<file path="src/rtl/traceback_unit_if.sv">
// Interface bundling the job handshake, memory read port and edit-op stream of traceback_unit.
// master is the traceback unit's view; slave is the DP stage / memory / op consumer side.
interface traceback_unit_if #(
    parameter int N                = 8,
    parameter int DIRECTION_WIDTH  = 2,
    parameter int MEM_AMOUNT_WIDTH = 4,
    parameter int ADDRESS_WIDTH    = 8,
    parameter int COL_WIDTH        = 3
);
    logic                          tb_valid;
    logic                          array_num;
    logic [MEM_AMOUNT_WIDTH-1:0]   end_block;
    logic [ADDRESS_WIDTH-1:0]      end_row;
    logic [COL_WIDTH-1:0]          end_col;
    logic [N*DIRECTION_WIDTH-1:0]  row_k0;
    logic [N*DIRECTION_WIDTH-1:0]  row_k1;
    logic                          tb_busy;
    logic [MEM_AMOUNT_WIDTH-1:0]   mem_block_num;
    logic [ADDRESS_WIDTH-1:0]      row_num;
    logic                          op_valid;
    logic [1:0]                    op;
    logic                          op_ready;
    logic                          done;
    logic                          done_array;

    modport master (
        input  tb_valid, array_num, end_block, end_row, end_col, row_k0, row_k1, op_ready,
        output tb_busy, mem_block_num, row_num, op_valid, op, done, done_array
    );

    modport slave (
        output tb_valid, array_num, end_block, end_row, end_col, row_k0, row_k1, op_ready,
        input  tb_busy, mem_block_num, row_num, op_valid, op, done, done_array
    );
endinterface

</file>
<file path="src/rtl/traceback_unit.sv">
// Walks a finished DP direction array backwards from an end cell and streams the
// alignment as edit operations, last operation first.
module traceback_unit #(
    parameter int N                = 8,
    parameter int DIRECTION_WIDTH  = 2,
    parameter int MEM_AMOUNT_WIDTH = 4,
    parameter int ADDRESS_WIDTH    = 8,
    parameter int COL_WIDTH        = 3
) (
    input  logic               clk,
    input  logic               reset_i,
    traceback_unit_if.master   bus
);
    localparam int DW = DIRECTION_WIDTH;
    localparam int RW = N * DIRECTION_WIDTH;

    localparam logic [DW-1:0] DIR_STOP = DW'(0);
    localparam logic [DW-1:0] DIR_DIAG = DW'(1);
    localparam logic [DW-1:0] DIR_UP   = DW'(2);
    localparam logic [DW-1:0] DIR_LEFT = DW'(3);

    typedef enum logic [2:0] {IDLE, ADDR, WAIT, EMIT, FIN} state_t;

    state_t                       state;
    state_t                       state_next;
    logic                         served;
    logic                         served_array;
    logic [MEM_AMOUNT_WIDTH-1:0]  cur_blk;
    logic [ADDRESS_WIDTH-1:0]     cur_row;
    logic [COL_WIDTH-1:0]         cur_col;
    logic [DW-1:0]                dir;
    logic [RW-1:0]                row0_buf;
    logic [RW-1:0]                row1_buf;
    logic                         k1_valid;
    logic [MEM_AMOUNT_WIDTH-1:0]  mem_block_reg;
    logic [ADDRESS_WIDTH-1:0]     row_num_reg;
    logic                         busy_reg;

    logic                         request;
    logic [DW-1:0]                wait_dir;
    logic [COL_WIDTH-1:0]         col_dec;
    logic [MEM_AMOUNT_WIDTH-1:0]  blk_dec;
    logic [DW-1:0]                left_next_dir;

    // A cell ends the walk when it is on row 0, is a stop code, or would step left of column 0.
    function automatic logic stops(input logic [ADDRESS_WIDTH-1:0] r,
                                   input logic [MEM_AMOUNT_WIDTH-1:0] b,
                                   input logic [COL_WIDTH-1:0] c,
                                   input logic [DW-1:0] d);
        return (r == '0) || (d == DIR_STOP) ||
               ((b == '0) && (c == '0) && ((d == DIR_DIAG) || (d == DIR_LEFT)));
    endfunction

    assign request       = bus.tb_valid & (~served | (bus.array_num != served_array));
    assign wait_dir      = bus.row_k0[cur_col*DW +: DW];
    assign col_dec       = (cur_col == '0) ? COL_WIDTH'(N - 1) : cur_col - 1'b1;
    assign blk_dec       = (cur_col == '0) ? cur_blk - 1'b1 : cur_blk;
    assign left_next_dir = (cur_col != '0) ? row0_buf[col_dec*DW +: DW]
                                           : row1_buf[(N-1)*DW +: DW];

    assign bus.tb_busy       = busy_reg;
    assign bus.mem_block_num = mem_block_reg;
    assign bus.row_num       = row_num_reg;

    always_comb begin
        state_next     = state;
        bus.op_valid   = 1'b0;
        bus.op         = 2'b00;
        bus.done       = 1'b0;
        bus.done_array = 1'b0;
        case (state)
            IDLE: if (request) state_next = ADDR;
            ADDR: state_next = WAIT;
            WAIT: state_next = stops(cur_row, cur_blk, cur_col, wait_dir) ? FIN : EMIT;
            EMIT: begin
                bus.op_valid = 1'b1;
                case (dir)
                    DIR_DIAG: bus.op = 2'b00;
                    DIR_UP:   bus.op = 2'b01;
                    default:  bus.op = 2'b10;
                endcase
                // A second block crossing has no valid neighbour row buffered, so it refetches.
                if (bus.op_ready) begin
                    if (dir != DIR_LEFT)
                        state_next = ADDR;
                    else if ((cur_col == '0) && !k1_valid)
                        state_next = ADDR;
                    else if (stops(cur_row, blk_dec, col_dec, left_next_dir))
                        state_next = FIN;
                    else
                        state_next = EMIT;
                end
            end
            FIN: begin
                bus.done       = 1'b1;
                bus.done_array = served_array;
                state_next     = IDLE;
            end
            default: state_next = IDLE;
        endcase
    end

    // Address registers are loaded on the edge entering ADDR so memory sees them during ADDR.
    always_ff @(posedge clk) begin
        if (reset_i) begin
            state         <= IDLE;
            served        <= 1'b0;
            served_array  <= 1'b0;
            cur_blk       <= '0;
            cur_row       <= '0;
            cur_col       <= '0;
            dir           <= '0;
            row0_buf      <= '0;
            row1_buf      <= '0;
            k1_valid      <= 1'b0;
            mem_block_reg <= '0;
            row_num_reg   <= '0;
            busy_reg      <= 1'b0;
        end else begin
            state    <= state_next;
            busy_reg <= (state_next != IDLE);
            case (state)
                IDLE: begin
                    if (request) begin
                        served        <= 1'b1;
                        served_array  <= bus.array_num;
                        cur_blk       <= bus.end_block;
                        cur_row       <= bus.end_row;
                        cur_col       <= bus.end_col;
                        mem_block_reg <= bus.end_block;
                        row_num_reg   <= bus.end_row;
                    end
                end
                WAIT: begin
                    dir      <= wait_dir;
                    row0_buf <= bus.row_k0;
                    row1_buf <= bus.row_k1;
                    k1_valid <= 1'b1;
                end
                EMIT: begin
                    if (bus.op_ready) begin
                        case (dir)
                            DIR_DIAG: begin
                                cur_row       <= cur_row - 1'b1;
                                row_num_reg   <= cur_row - 1'b1;
                                cur_col       <= col_dec;
                                cur_blk       <= blk_dec;
                                mem_block_reg <= blk_dec;
                            end
                            DIR_UP: begin
                                cur_row     <= cur_row - 1'b1;
                                row_num_reg <= cur_row - 1'b1;
                            end
                            default: begin
                                cur_col <= col_dec;
                                cur_blk <= blk_dec;
                                if (cur_col != '0) begin
                                    dir <= left_next_dir;
                                end else if (k1_valid) begin
                                    dir      <= left_next_dir;
                                    row0_buf <= row1_buf;
                                    k1_valid <= 1'b0;
                                end else begin
                                    mem_block_reg <= blk_dec;
                                end
                            end
                        endcase
                    end
                end
                default: ;
            endcase
        end
    end
endmodule

</file>
<file path="src/flat_wrapper.sv">
// flat-port wrapper written by rule: the top's interface ports become plain ports
module traceback_unit_flat 
#(
    parameter int N                = 8,
    parameter int DIRECTION_WIDTH  = 2,
    parameter int MEM_AMOUNT_WIDTH = 4,
    parameter int ADDRESS_WIDTH    = 8,
    parameter int COL_WIDTH        = 3
)
  (clk, reset_i, bus_tb_valid, bus_array_num, bus_end_block, bus_end_row, bus_end_col, bus_row_k0, bus_row_k1, bus_op_ready, bus_tb_busy, bus_mem_block_num, bus_row_num, bus_op_valid, bus_op, bus_done, bus_done_array);
  traceback_unit_if #(.N(N), .DIRECTION_WIDTH(DIRECTION_WIDTH), .MEM_AMOUNT_WIDTH(MEM_AMOUNT_WIDTH), .ADDRESS_WIDTH(ADDRESS_WIDTH), .COL_WIDTH(COL_WIDTH)) bus_i ();
  input  logic clk;
  input  logic reset_i;
  input wire logic [$bits(bus_i.tb_valid)-1:0] bus_tb_valid;
  input wire logic [$bits(bus_i.array_num)-1:0] bus_array_num;
  input wire logic [$bits(bus_i.end_block)-1:0] bus_end_block;
  input wire logic [$bits(bus_i.end_row)-1:0] bus_end_row;
  input wire logic [$bits(bus_i.end_col)-1:0] bus_end_col;
  input wire logic [$bits(bus_i.row_k0)-1:0] bus_row_k0;
  input wire logic [$bits(bus_i.row_k1)-1:0] bus_row_k1;
  input wire logic [$bits(bus_i.op_ready)-1:0] bus_op_ready;
  output wire logic [$bits(bus_i.tb_busy)-1:0] bus_tb_busy;
  output wire logic [$bits(bus_i.mem_block_num)-1:0] bus_mem_block_num;
  output wire logic [$bits(bus_i.row_num)-1:0] bus_row_num;
  output wire logic [$bits(bus_i.op_valid)-1:0] bus_op_valid;
  output wire logic [$bits(bus_i.op)-1:0] bus_op;
  output wire logic [$bits(bus_i.done)-1:0] bus_done;
  output wire logic [$bits(bus_i.done_array)-1:0] bus_done_array;
  assign bus_i.tb_valid = bus_tb_valid;
  assign bus_i.array_num = bus_array_num;
  assign bus_i.end_block = bus_end_block;
  assign bus_i.end_row = bus_end_row;
  assign bus_i.end_col = bus_end_col;
  assign bus_i.row_k0 = bus_row_k0;
  assign bus_i.row_k1 = bus_row_k1;
  assign bus_i.op_ready = bus_op_ready;
  assign bus_tb_busy = bus_i.tb_busy;
  assign bus_mem_block_num = bus_i.mem_block_num;
  assign bus_row_num = bus_i.row_num;
  assign bus_op_valid = bus_i.op_valid;
  assign bus_op = bus_i.op;
  assign bus_done = bus_i.done;
  assign bus_done_array = bus_i.done_array;
  traceback_unit #(.N(N), .DIRECTION_WIDTH(DIRECTION_WIDTH), .MEM_AMOUNT_WIDTH(MEM_AMOUNT_WIDTH), .ADDRESS_WIDTH(ADDRESS_WIDTH), .COL_WIDTH(COL_WIDTH)) u_core (.clk(clk), .reset_i(reset_i), .bus(bus_i));
endmodule
</file>
<file path="config.mk">
export PLATFORM = ihp-sg13g2
export DESIGN_NAME = traceback_unit_flat
export DESIGN_NICKNAME = d
export VERILOG_FILES = /design/src/rtl/traceback_unit_if.sv /design/src/rtl/traceback_unit.sv /design/src/flat_wrapper.sv
export SDC_FILE = /design/constraint.sdc
export NUM_CORES = 1
export LEC_CHECK = 0
export ABC_CLOCK_PERIOD_IN_PS = 1300
export BUFFER_PORTS_ARGS = -buffer_cell sg13g2_buf_2
export CAP_MARGIN = 5
export CORE_UTILIZATION = 45
export DETAILED_ROUTE_END_ITERATION = 10
export PLACE_DENSITY = 0.78
export RECOVER_POWER = 25
export SYNTH_ARGS = -nofsm -noshare
export SYNTH_HDL_FRONTEND = slang
export SYNTH_SLANG_ARGS = --single-unit
</file>
<file path="constraint.sdc">
create_clock -name clk -period 1.3 [get_ports clk]
set_clock_uncertainty 0.2 [all_clocks]
set_input_delay 0.195 -clock clk [delete_from_list [all_inputs] [get_ports clk]]
set_output_delay 0.195 -clock clk [all_outputs]
set_load 0.005 [all_outputs]
</file>
After elaboration in Yosys (flattened, before gate mapping)
Index checks and enable logic that the tools add are counted.
{"block": "op_classes", "n_shift": 2, "reduce_logical": 32, "n_addsub": 3, "muxes": 46, "bitwise": 3, "n_eq_ne": 22}
{"cell": "2-to-1 mux 16 bit", "n": 4}
{"cell": "one-hot mux 16 bit (2 select lines)", "n": 1}
{"cell": "indexed part select 16 x 5 -> 2 bit", "n": 2}
{"cell": "2-to-1 mux 3 bit", "n": 10}
{"cell": "2-to-1 mux 4 bit", "n": 7}
{"cell": "2-to-1 mux 8 bit", "n": 3}
{"cell": "one-hot mux 4 bit (2 select lines)", "n": 3}
{"cell": "one-hot mux 8 bit (2 select lines)", "n": 1}
{"cell": "AND reduction 4 bit", "n": 4}
{"cell": "2-to-1 mux 2 bit", "n": 6}
{"cell": "inequality test 2 bit (second input constant)", "n": 6}
{"cell": "one-hot mux 3 bit (4 select lines)", "n": 1}
{"cell": "zero test 3 bit", "n": 3}
{"cell": "zero test 4 bit", "n": 2}
{"cell": "zero test 8 bit", "n": 1}
{"cell": "one-hot mux 2 bit (2 select lines)", "n": 2}
{"cell": "subtractor 8 x 1 -> 8 bit (second input constant)", "n": 1}
{"cell": "equality test 2 x 1 -> 1 bit (second input constant)", "n": 3}
{"cell": "equality test 2 bit (second input constant)", "n": 3}
{"cell": "equality test 3 x 2 -> 1 bit (second input constant)", "n": 2}
{"cell": "logical OR 1 bit", "n": 6}
{"cell": "2-to-1 mux 1 bit", "n": 6}
{"cell": "inequality test 3 bit (second input constant)", "n": 2}
{"cell": "one-hot mux 3 bit (2 select lines)", "n": 1}
{"cell": "other kinds (20)", "n": 28}
{"block": "totals", "regBits": 60, "inputBits": 52}

Logic depth before layout (Yosys ltp)
Gate-level depths: netlist of the first run.
{"block": "depth", "ltp_word": 14, "depth_mapped": 9}

Worst setup path before layout of the first run
No wires, ideal clock.
{"block": "synth_path", "path_kind": "flip-flop to flip-flop", "startpoint": "register u_core.cur_col[0]", "endpoint": "register u_core.state[1]", "synth_period_minus_slack_ns": 1.274, "path_slack_ns": 0.026, "setup_ns": 0.121, "arrival_time_ns": 0.953, "path_stages_with_launch": 8, "cell_sequence": "dfrbpq_1 -> buf_8 -> buf_8 -> mux4_1 -> mux2_1 -> nor2_2 -> nor4_1 -> or3_1"}
{"block": "synth_via", "elab_chain_cells": 13, "elab_cells_between_ends": 33, "cone_classes": "add/sub: 1; eq/ne: 4; shift: 2; mux: 9; reduce/logical: 17"}
{"element": "from (decl)", "line": "traceback_unit.sv:30", "text": "logic [COL_WIDTH-1:0] cur_col;"}
{"element": "from (signal assigned)", "line": "traceback_unit.sv:129", "text": "cur_col <= bus.end_col;"}
{"element": "from (signal assigned)", "line": "traceback_unit.sv:146", "text": "cur_col <= col_dec;"}
{"element": "from (signal assigned)", "line": "traceback_unit.sv:155", "text": "cur_col <= col_dec;"}
{"element": "subtractor 3 x 1 -> 3 bit / zero test 3 bit (equally long branches)", "line": "traceback_unit.sv:56, traceback_unit.sv:51, traceback_unit.sv:57"}
{"element": "2-to-1 mux 3 bit", "line": "traceback_unit.sv:56", "text": "assign col_dec = (cur_col == '0) ? COL_WIDTH'(N - 1) : cur_col - 1'b1;"}
{"element": "indexed part select 16 x 5 -> 2 bit", "line": "traceback_unit.sv:58", "text": "assign left_next_dir = (cur_col != '0) ? row0_buf[col_dec*DW +: DW]"}
{"element": "2-to-1 mux 2 bit", "line": "traceback_unit.sv:58"}
{"element": "equality test 2 x 1 -> 1 bit / equality test 2 bit (equally long branches)", "line": "traceback_unit.sv:51", "text": "((b == '0) && (c == '0) && ((d == DIR_DIAG) || (d == DIR_LEFT)));"}
{"element": "logical OR 1 bit", "line": "traceback_unit.sv:51"}
{"element": "logical AND 1 bit", "line": "traceback_unit.sv:51"}
{"element": "logical OR 1 bit", "line": "traceback_unit.sv:50", "text": "return (r == '0) || (d == DIR_STOP) ||"}
{"element": "2-to-1 mux 3 bit", "line": "traceback_unit.sv:88", "text": "else if (stops(cur_row, blk_dec, col_dec, left_next_dir))"}
{"element": "2-to-1 mux 3 bit", "line": "traceback_unit.sv:86", "text": "else if ((cur_col == '0) && !k1_valid)"}
{"element": "2-to-1 mux 3 bit", "line": "traceback_unit.sv:84", "text": "if (dir != DIR_LEFT)"}
{"element": "2-to-1 mux 3 bit", "line": "traceback_unit.sv:83", "text": "if (bus.op_ready) begin"}
{"element": "one-hot mux 3 bit (4 select lines) (*)", "line": "traceback_unit.sv:71", "text": "case (state)"}
{"element": "to (signal assigned)", "line": "traceback_unit.sv:120", "text": "state <= state_next;"}
{"element": "to (decl)", "line": "traceback_unit.sv:24", "text": "state_t state;"}
Every way passes the cells marked *; elsewhere a longest branch is shown, timed or not.
A chain may end at the register's enable or synchronous reset.

Worst setup path after layout of the first run
{"block": "layout_path", "startpoint": "register u_core.state[2]", "endpoint": "register u_core.row0_buf[13]"}
{"block": "layout_via", "elab_chain_cells": 3, "elab_cells_between_ends": 9, "cone_classes": "eq/ne: 6; mux: 1; reduce/logical: 2"}
{"element": "equality test 3 x 2 -> 1 bit", "line": "traceback_unit.sv:122", "text": "case (state)"}
{"element": "inequality test 2 x 1 -> 1 bit (no line), or another cell as far along"}
{"element": "AND reduction 5 bit (no line)"}
{"element": "to (signal assigned)", "line": "traceback_unit.sv:136", "text": "row0_buf <= bus.row_k0;"}
{"element": "to (signal assigned)", "line": "traceback_unit.sv:161", "text": "row0_buf <= row1_buf;"}
{"element": "to (decl)", "line": "traceback_unit.sv:32", "text": "logic [RW-1:0] row0_buf;"}
Parallel ways exist; a longest one is shown, timed or not.

==> results of run 1 <==
final cells by class:
class | count | share of cell area (%)
clock inverter | 6 | 0.327
inverter | 9 | 0.545
clock buffer | 17 | 3.93
sequential | 58 | 28.6
timing repair buffer | 234 | 28.2
tie | 58 | 4.22
multi-input combinational | 302 | 34.2
layout by cell type (no fill, tap or decap), types with 8 or more instances in the layout:
cell,netlist,final
inv_1,9,14
nor3_1,17,11
nand2_1,57,46
dfrbpq_1,58,52
and2_1,8,8
buf_4,2,9
nor2_1,46,34
a21oi_2,0,11
mux2_1,25,25
buf_8,5,45
o21ai_1,34,34
tiehi,1,58
nand2_2,0,11
nor3_2,2,8
dlygate4sd3_1,0,47
buf_1,13,61
nor2_2,3,15
a21oi_1,42,31
buf_2,8,89
where the power goes:
group	switching [mW]	internal (mW)
logic	0.613	0.751
registers	0.0813	2.66
clock network	0.542	0.940
per-layer routing:
metal | global-route usage [%] | up-vias | wire [um]
Metal3 | 12.3 | 132 | 5940
Metal1 | - | 1958 | -
Metal2 | 23.5 | 1667 | 8560
Metal5 | 0 | - | 0
Metal4 | 0.0579 | 0 | 794
critical path: stages (launching register included):
cell and delay, ns:
dfrbpq_2 0.19, buf_2 0.09, buf_8 0.08, nor2b_2 0.07, buf_2 0.10, buf_8 0.08, and3_2 0.19, buf_8 0.11
nor2_1 0.05, nor3_1 0.11
cells by family after synthesis:
kind of cell | Yosys count | share of synthesized area [%]
and+or+nand+nor | 182 | 25.1
AOI/OAI and AO/OA | 82 | 12.0
DFF | 58 | 44.5
buffers and inverters | 37 | 5.68
muxes | 32 | 11.3
xor gates and xnor gates | 6 | 1.36
other | 1 | 0.114
final timing paths:
path                                             to  slack, ns
worst max-delay path            u_core.row0_buf[13]      -0.10
worst min-delay path             u_core.row0_buf[6]       0.02
worst max register to register  u_core.row0_buf[13]      -0.10
worst min register to register   u_core.row1_buf[4]       0.10
timing repair:
item / CTS / global route
setup buffers: 16 / 14
endpoints found under the hold margin: 55 / 0
gates cloned: 0 / 0
pin swaps: 39 / 42
endpoints found under the setup margin: 40 / 59
resized for setup: 31 / 67
hold buffers: 47 / 0
flip-flops by register name (all words and copies together), names as in the netlist:
name	flops
u_core.row1_buf	16
u_core.row0_buf	14
u_core.cur_row	8
u_core.bus.mem_block_num	4
u_core.cur_blk	4
u_core.cur_col	3
u_core.state	3
u_core.dir	2
u_core.bus.tb_busy	1
u_core.k1_valid	1
u_core.served	1
u_core.served_array	1
per-stage QoR:
stage | worst slack [ns] | total power [mW] | cell area [um2] | setup TNS (ns) | utilization [%]
2_1_floorplan | 0.0258 | 3.38 | 6800 | 0 | -
3_5_place_dp | -0.104 | 3.79 | 8010 | -1.41 | 57.6
6_report | -0.103 | 5.59 | 9980 | -1.76 | 71.8
5_1_grt | -0.170 | 5.85 | 9980 | -4.89 | 71.8
3_3_place_gp | -0.0347 | 3.75 | 8010 | -0.212 | 57.6
4_1_cts | -0.0712 | 5.44 | 9480 | -0.709 | 68.2
==> metrics.yaml, run 1 <==
fin_cells: 684
ant_nets: 0
tap_cells: 0
first_global_vias: 3695
die_x_um: 154
min_from: "bus_row_k0[6]"
final_layout_size_suffix_gt1_share_pct: 30.0
grt_overflow_total: 0
core-area_um2: 13900
synth.distinct_cells: 34
vias_per_cell: 5.49
powerDensity_nw_per_um2: 560
setup_viol: 38
num_antenna_cells: 0
drt_iter0_drc: 244
synth-main-ff-cell: "dfrbpq_1"
routedWlPerCell_um: 22.4
hpwl_um: 11100
port_buffers: 69
final.period_utilization_pct: 108
htreeDepth: 4
drv_cap: 0
place_inst: 584
rsz0062_at_grt: "yes"
drcViolationCount: 0
seq_area_um2: 2850
grt_pass1_wl_um: 23400
insertion_delay_ns: 0.34
final_hold_viol_count: 0
rows: 31
slew_headroom_pct: 90.7
end_kind: "flop"
clock_path_buffers: 2
die-area_um2: 23800
yosys_warnings: 1
synth-seq-cells: 58
cp-startpoint: "u_core.state[2]"
syn_avg_cell_area_um2: 16.0
synth_top_area_cell: "dfrbpq_1"
cts.sinks: 58
antenna_found_initial: 0
fillCellCount: 614
multi_input_area_um2: 3410
min_period_ns: 1.40
max_freq_mhz: 713
outcome: "finished with violations"
power.leakage_nw: 334
io_pins: 70
wirelength_um: 15300
syn_area_um2: 6390
cp_max_fo: 8
crit_type: "reg -> reg"
synth_top_area_share_pct: 44.5
r2r_start: "u_core.state[2]"
cts_tree: "built"
start_util_pct: 46.0
required_ns: 1.30
clk_pin_slew_ns: 0.03
numCtsBuffers: 17
arrival_ns: 1.40
r2r.worst_path.cells: 9
irDropWorstVdd_v: 0.00647
grtUsageTotal_pct: 8.63
start_kind: "flop"
syn-instance-count: 398
violations: "max-fanout violations, negative setup slack"
min_path_type: "in -> reg"
finalMaxSlewViolations: 0
setup_slack_ns: -0.103
cts-root-buf: "buf_4"
ys_seq_area_share_pct: 44.5
holdPathStages: 4
drv_fanout: 1
synthTopCellsByCount: "58 x dfrbpq_1, 57 x nand2_1, 46 x nor2_1"
fin_hold_ws_ns: 0.0193
syn2layout_area_growth_pct: 56.3
yosysMostFrequentCell: "dfrbpq_1"
grt_max_degree: 17
gp_congestion: 0.511
routed-via-count: 3757
nNetsFinal: 732
die_h_um: 154
synth_top_cells_by_area: "dfrbpq_1 44%, mux2_1 7.1%, nand2_1 6.5%, a21oi_1 6.0%, nor2_1 5.2%"
drt_first_pass_iters: 4
worstMarginPinSlew_ns: 0.233
Power figures use the tool's default switching activity.
==> run 2: changes to the inputs <==
--- a/config.mk
+++ b/config.mk
@@ -7,3 +7,3 @@
 export LEC_CHECK = 0
-export ABC_CLOCK_PERIOD_IN_PS = 1300
+export ABC_CLOCK_PERIOD_IN_PS = 1750
 export BUFFER_PORTS_ARGS = -buffer_cell sg13g2_buf_2
@@ -12,3 +12,3 @@
 export DETAILED_ROUTE_END_ITERATION = 10
-export PLACE_DENSITY = 0.78
+export PLACE_DENSITY = 0.75
 export RECOVER_POWER = 25
==> constraint.sdc (replaced) <==
create_clock -name clk -period 1.75 [get_ports clk]
set_clock_uncertainty 0.2 [all_clocks]
set_input_delay 0.4375 -clock clk [delete_from_list [all_inputs] [get_ports clk]]
set_output_delay 0.4375 -clock clk [all_outputs]
set_load 0.005 [all_outputs]
==> metrics.yaml, run 2 (synthesis gave the netlist of run 1 again) <==
final.period_utilization_pct: 93.2
final_layout_size_suffix_gt1_share_pct: 16.2  # was 30.0%
violations: "max-fanout violations"  # was max-fanout violations, negative setup slack
grt_max_degree: 17  # unchanged
drv_cap: 0  # unchanged
pre_cts_slack_ns: 0.124  # was -0.104 ns
powerDensity_nw_per_um2: 478  # was 560 nW/um2
power.leakage_nw: 406  # was 334 nW
first_global_vias: 3354  # was 3695
arrival_ns: 0.99  # was 1.40 ns
start_kind: "flop"  # unchanged
slew_headroom_pct: 84.5  # was 90.7%
clk_pin_slew_ns: 0.03  # about the same
die_x_um: 154  # unchanged
irDropWorstVdd_v: 0.0117  # was 0.00647 V
holdPathStages: 3  # was 4
layout_common_cells: "59 x buf_2, 58 x tiehi, 57 x nand2_1, 56 x dfrbpq_1, 55 x buf_1"  # was 89 x buf_2, 61 x buf_1, 58 x tiehi, 52 x dfrbpq_1, 47 x dlygate4sd3_1
rsz0062_at_grt: "no"  # was yes
num_antenna_cells: 0  # unchanged
cp_max_fo: 8  # unchanged
port_buffers: 69  # unchanged
min_path_type: "in -> reg"  # unchanged
timing.hold.worst_endpoint: "u_core.row1_buf[11]"  # was u_core.row0_buf[6]
final_util_pct: 57.3  # was 71.8%
antenna_found_initial: 0  # unchanged
hpwl_um: 10300  # was 11100 um
r2r_start: "u_core.cur_col[0]"  # was u_core.state[2]
drt_first_pass_iters: 4  # unchanged
max_flop_register: "u_core.row1_buf"  # unchanged
r2r.worst_path.cells: 6  # was 9
setup_slack_ns: 0.119  # was -0.103 ns
io_pins: 70  # unchanged
rows: 31  # unchanged
drt-metal2-wl_um: 7000  # was 8560 um
outcome: "finished with violations"  # unchanged
die_h_um: 154  # unchanged
routed-via-count: 3224  # was 3757
power_mw: 3.80  # was 5.59 mW
design_area_um2: 7960  # was 9980 um2
drv_fanout: 1  # unchanged
numCtsBuffers: 17  # unchanged
final_common_cell: "buf_2"  # unchanged
cts_tree: "built"  # unchanged
syn2layout_area_growth_pct: 24.6  # was 56.3%
gp_congestion: 0.516  # was 0.511
cts-root-buf: "buf_4"  # unchanged
nNetsFinal: 617  # was 732
min_period_ns: 1.63
die-area_um2: 23800  # unchanged
max_freq_mhz: 613
ctsHoldBuffers: 0  # was 47
required_ns: 1.11  # was 1.30 ns
largest_reg_flops: 16  # unchanged
core-area_um2: 13900  # unchanged
fin_setup_tns_ns: 0  # was -1.76 ns
htreeDepth: 4  # unchanged
reg_top3: "u_core.row1_buf (16), u_core.row0_buf (14), u_core.cur_row (8)"  # unchanged
place_inst: 544  # was 584
ant_nets: 0  # unchanged
drcViolationCount: 0  # unchanged
end_kind: "output port"  # was flop
routedWlPerCell_um: 22.7  # was 22.4 um
grtUsageTotal_pct: 7.57  # was 8.63%
drt_iter0_drc: 129  # was 244
metal4_length_um: 215  # was 794 um
grt_overflow_total: 0  # unchanged
r2r-end: "u_core.state[0]"  # was u_core.row0_buf[13]
vias_per_cell: 5.67  # was 5.49
fin_hold_ws_ns: 0.0729  # was 0.0193 ns
wl_metal3_um: 5690  # was 5940 um
placed_area_um2: 7540  # was 8010 um2
setup_viol: 0  # was 38
cts.sinks: 58  # unchanged
start_util_pct: 46.0  # unchanged
tap_cells: 0  # unchanged
fin_cells: 569  # was 684
clock_path_buffers: 2  # unchanged
grt_pass1_wl_um: 20400  # was 23400 um
worstMarginPinSlew_ns: 0.389  # was 0.233 ns
crit_type: "reg -> out"  # was reg -> reg
insertion_delay_ns: 0.33  # was 0.34 ns
wirelength_um: 12900  # was 15300 um
final_hold_viol_count: 0  # unchanged
min_from: "bus_row_k1[11]"  # was bus_row_k0[6]
finalMaxSlewViolations: 0  # unchanged
rrSetupSlack_ns: 0.18  # was -0.10 ns
run 2: cell types whose count changed in the layout (fill, tap and decap cells not counted), sizes merged:
cell | before | now
buf | 204 | 136
dlygate4sd3 | 47 | 0
run 2: how the worst max path moves through the flow:
stage                         endpoint  cells past startpoint             from
floorplan           u_core.row0_buf[4]                      7     bus_op_ready
global placement     u_core.cur_blk[3]                      8    bus_array_num
detailed placement   u_core.cur_row[0]                      6     bus_tb_valid
CTS                          bus_op[1]                      4  u_core.state[1]
global route                 bus_op[1]                      4  u_core.state[0]
finish                    bus_op_valid                      3  u_core.state[0]
run 2: what timing repair did:
item	CTS	global route
cloned	0	0
setup buffers	0	2
pin swaps	0	1
endpoints found under the setup margin	2	3
gates resized for setup	1	2
run 2: worst max-delay path, cell delays in order (launching register included):
cell and delay (ns):
dfrbpq_2 0.24, nand3b_1 0.13, inv_1 0.17, buf_2 0.12
run 2: area by class of cell:
type	count	area, um2
Inverter	9	49.0
Sequential cell	58	2840
Clock inverter	6	32.7
Timing Repair Buffer	119	1040
Multi-Input combinational cell	302	3180
Tie cell	58	421
Fill cell	792	5930
Clock buffer	17	392
run 2: routing by layer:
metal	track usage, %	vias up	share of wire (%)
Metal5	0	-	0
Metal3	11.9	57	44
Metal1	-	1722	-
Metal2	19.2	1445	54
Metal4	0.0193	0	1.7
run 2: power breakdown:
part | internal (mW) | total [mW] | switching [mW]
Clock | 0.698 | 1.10 | 0.406
Sequential | 1.98 | 2.05 | 0.0766
Combinational | 0.304 | 0.643 | 0.339
==> run 3: changes to the inputs <==
- PLACE_DENSITY: 0.75 -> 0.64
==> metrics.yaml, run 3 (synthesis gave the netlist of run 1 again) <==
finalMaxSlewViolations: 0  # unchanged
postCtsSetupBuffers: 0  # unchanged
drt_iter0_drc: 117  # was 129
end_kind: "output port"  # unchanged
arrival_ns: 1.02  # was 0.99 ns
grt_max_degree: 17  # unchanged
layout_common_cells: "60 x buf_2, 58 x tiehi, 57 x nand2_1, 55 x dfrbpq_1, 48 x buf_1"  # was 59 x buf_2, 58 x tiehi, 57 x nand2_1, 56 x dfrbpq_1, 55 x buf_1
setup_viol: 0  # unchanged
cts-root-buf: "buf_4"  # unchanged
endpoint: "bus_op[1]"  # was bus_op_valid
r2r.worst_path.cells: 6  # unchanged
antenna_found_initial: 0  # unchanged
min_path_type: "in -> reg"  # unchanged
clock_power_share_pct: 29.0  # was 29.1%
die-area_um2: 23800  # unchanged
violations: "max-fanout violations"  # unchanged
htreeDepth: 4  # unchanged
reg_top3: "u_core.row1_buf (16), u_core.row0_buf (14), u_core.cur_row (8)"  # unchanged
power.leakage_nw: 402  # was 406 nW
cp_max_fo: 8  # unchanged
gp_congestion: 0.499  # was 0.516
core-area_um2: 13900  # unchanged
pre_cts_slack_ns: 0.119  # was 0.124 ns
hpwl_um: 10100  # was 10300 um
r2r_start: "u_core.cur_col[0]"  # unchanged
setup_slack_ns: 0.0960  # was 0.119 ns
vias_per_cell: 5.51  # was 5.67
grtUsageTotal_pct: 7.57  # about the same
drv_fanout: 1  # unchanged
final.period_utilization_pct: 94.5  # was 93.2%
min_period_ns: 1.65  # was 1.63 ns
start_kind: "flop"  # unchanged
max_freq_mhz: 605  # was 613 MHz
p_seq_share_pct: 54.4  # was 54.0%
seq_area_um2: 2850  # was 2840 um2
cts_tree: "built"  # unchanged
insertion_delay_ns: 0.33  # about the same
cp-startpoint: "u_core.state[0]"  # unchanged
drv_cap: 0  # unchanged
final_hold_viol_count: 0  # unchanged
max_flop_register: "u_core.row1_buf"  # unchanged
tap_cells: 0  # unchanged
rows: 31  # unchanged
worstMarginPinSlew_ns: 0.460  # was 0.389 ns
cts.sinks: 58  # unchanged
routed-via-count: 3105  # was 3224
numCtsBuffers: 17  # unchanged
grt_pass1_wl_um: 20600  # was 20400 um
ant_nets: 0  # unchanged
first_global_vias: 3369  # was 3354
outcome: "finished with violations"  # unchanged
fin_setup_tns_ns: 0  # unchanged
swShare_pct: 21.3  # was 21.6%
num_antenna_cells: 0  # unchanged
io_pins: 70  # unchanged
clk_pin_slew_ns: 0.03  # about the same
die_h_um: 154  # unchanged
drcViolationCount: 0  # unchanged
p_int_mw: 2.97  # was 2.98 mW
port_buffers: 69  # unchanged
comb_power_share_pct: 16.7  # was 16.9%
largest_reg_flops: 16  # unchanged
irDropWorstVdd_v: 0.0110  # was 0.0117 V
required_ns: 1.11  # about the same
crit_type: "reg -> out"  # unchanged
p_switching_uw: 803  # was 821 uW
powerDensity_nw_per_um2: 477  # was 478 nW/um2
die_x_um: 154  # unchanged
slew_headroom_pct: 81.6  # was 84.5%
routedWlPerCell_um: 22.3  # was 22.7 um
fin_hold_ws_ns: 0.0729  # about the same
r2r-end: "u_core.state[0]"  # unchanged
grt_overflow_total: 0  # unchanged
syn2layout_area_growth_pct: 23.9  # was 24.6%
final_layout_size_suffix_gt1_share_pct: 16.7  # was 16.2%
rrSetupSlack_ns: 0.22  # was 0.18 ns
nNetsFinal: 612  # was 617
fillCellCount: 823  # was 792
wirelength_um: 12600  # was 12900 um
drt_first_pass_iters: 4  # unchanged
multi_input_area_um2: 3160  # was 3180 um2
final_common_cell: "buf_2"  # unchanged
rsz0062_at_grt: "no"  # unchanged
clock_path_buffers: 2  # unchanged
start_util_pct: 46.0  # unchanged
## run 3: changes by cell type in the layout (fill, tap and decap cells not counted), sizes merged
| cell | previous run | this run |
|---|---|---|
| buf | 136 | 131 |
## run 3: stage by stage
step	util [%]	power, mW	cells	instance area, um2
final	56.9	3.78	564	7910
after CTS	57.1	3.81	564	7930
after global placement	54.1	2.70	541	7510
after floorplan	-	2.51	455	6800
after detailed placement	54.1	2.71	541	7510
after global routing	56.9	3.96	564	7910
## run 3: cell type report
| class | instances | share of cell area [%] |
|---|---|---|
| tie cells | 58 | 5.32 |
| flip-flops and latches | 58 | 36.0 |
| inverters | 9 | 0.642 |
| repair buffers | 114 | 12.7 |
| multi-input cells | 302 | 40.0 |
| clock buffers | 17 | 4.95 |
| clock inverters | 6 | 0.413 |
## run 3: worst min path at each step
stage / start / end / slack (ns) / cells past startpoint
CTS: bus_row_k1[0] / u_core.row1_buf[0] / 0.06 / 3
finish: bus_row_k1[8] / u_core.row1_buf[8] / 0.07 / 3
global placement: u_core.row1_buf[9] / u_core.row1_buf[9] / 0.09 / 2
global route: bus_row_k1[10] / u_core.row1_buf[10] / 0.04 / 3
floorplan: u_core.row1_buf[0] / u_core.row1_buf[0] / 0.08 / 2
detailed placement: u_core.row1_buf[11] / u_core.row1_buf[11] / 0.09 / 2
## run 3: power by group through the flow
stage               Clock (mW)  Sequential [mW]  Combinational, mW
floorplan                    0             2.04              0.470
global placement             0             2.07              0.628
detailed placement           0             2.07              0.636
CTS                       1.12             2.05              0.639
global route              1.19             2.06              0.707
finish                    1.09             2.05              0.630
## run 3: per-layer routing
metal   global-route usage [%]  up-vias  routed length (um)
Metal5                       0        -                   0
Metal4                       0        0                 193
Metal3                    11.8       46                5430
Metal2                    19.3     1348                6940
Metal1                       -     1711                   -
## run 3: timing repair
action / in CTS / in global routing
endpoints found under the hold margin: 0 / 0
resized for setup: 0 / 5
pin swaps: 0 / 1
setup endpoints to repair: 1 / 3
hold buffers: 0 / 0
## run 3: critical path, cell delays in order, from the launching register on
cell and delay (ns):
dfrbpq_2 0.23, nand3b_1 0.14, buf_4 0.13, nor2_1 0.08, buf_2 0.10
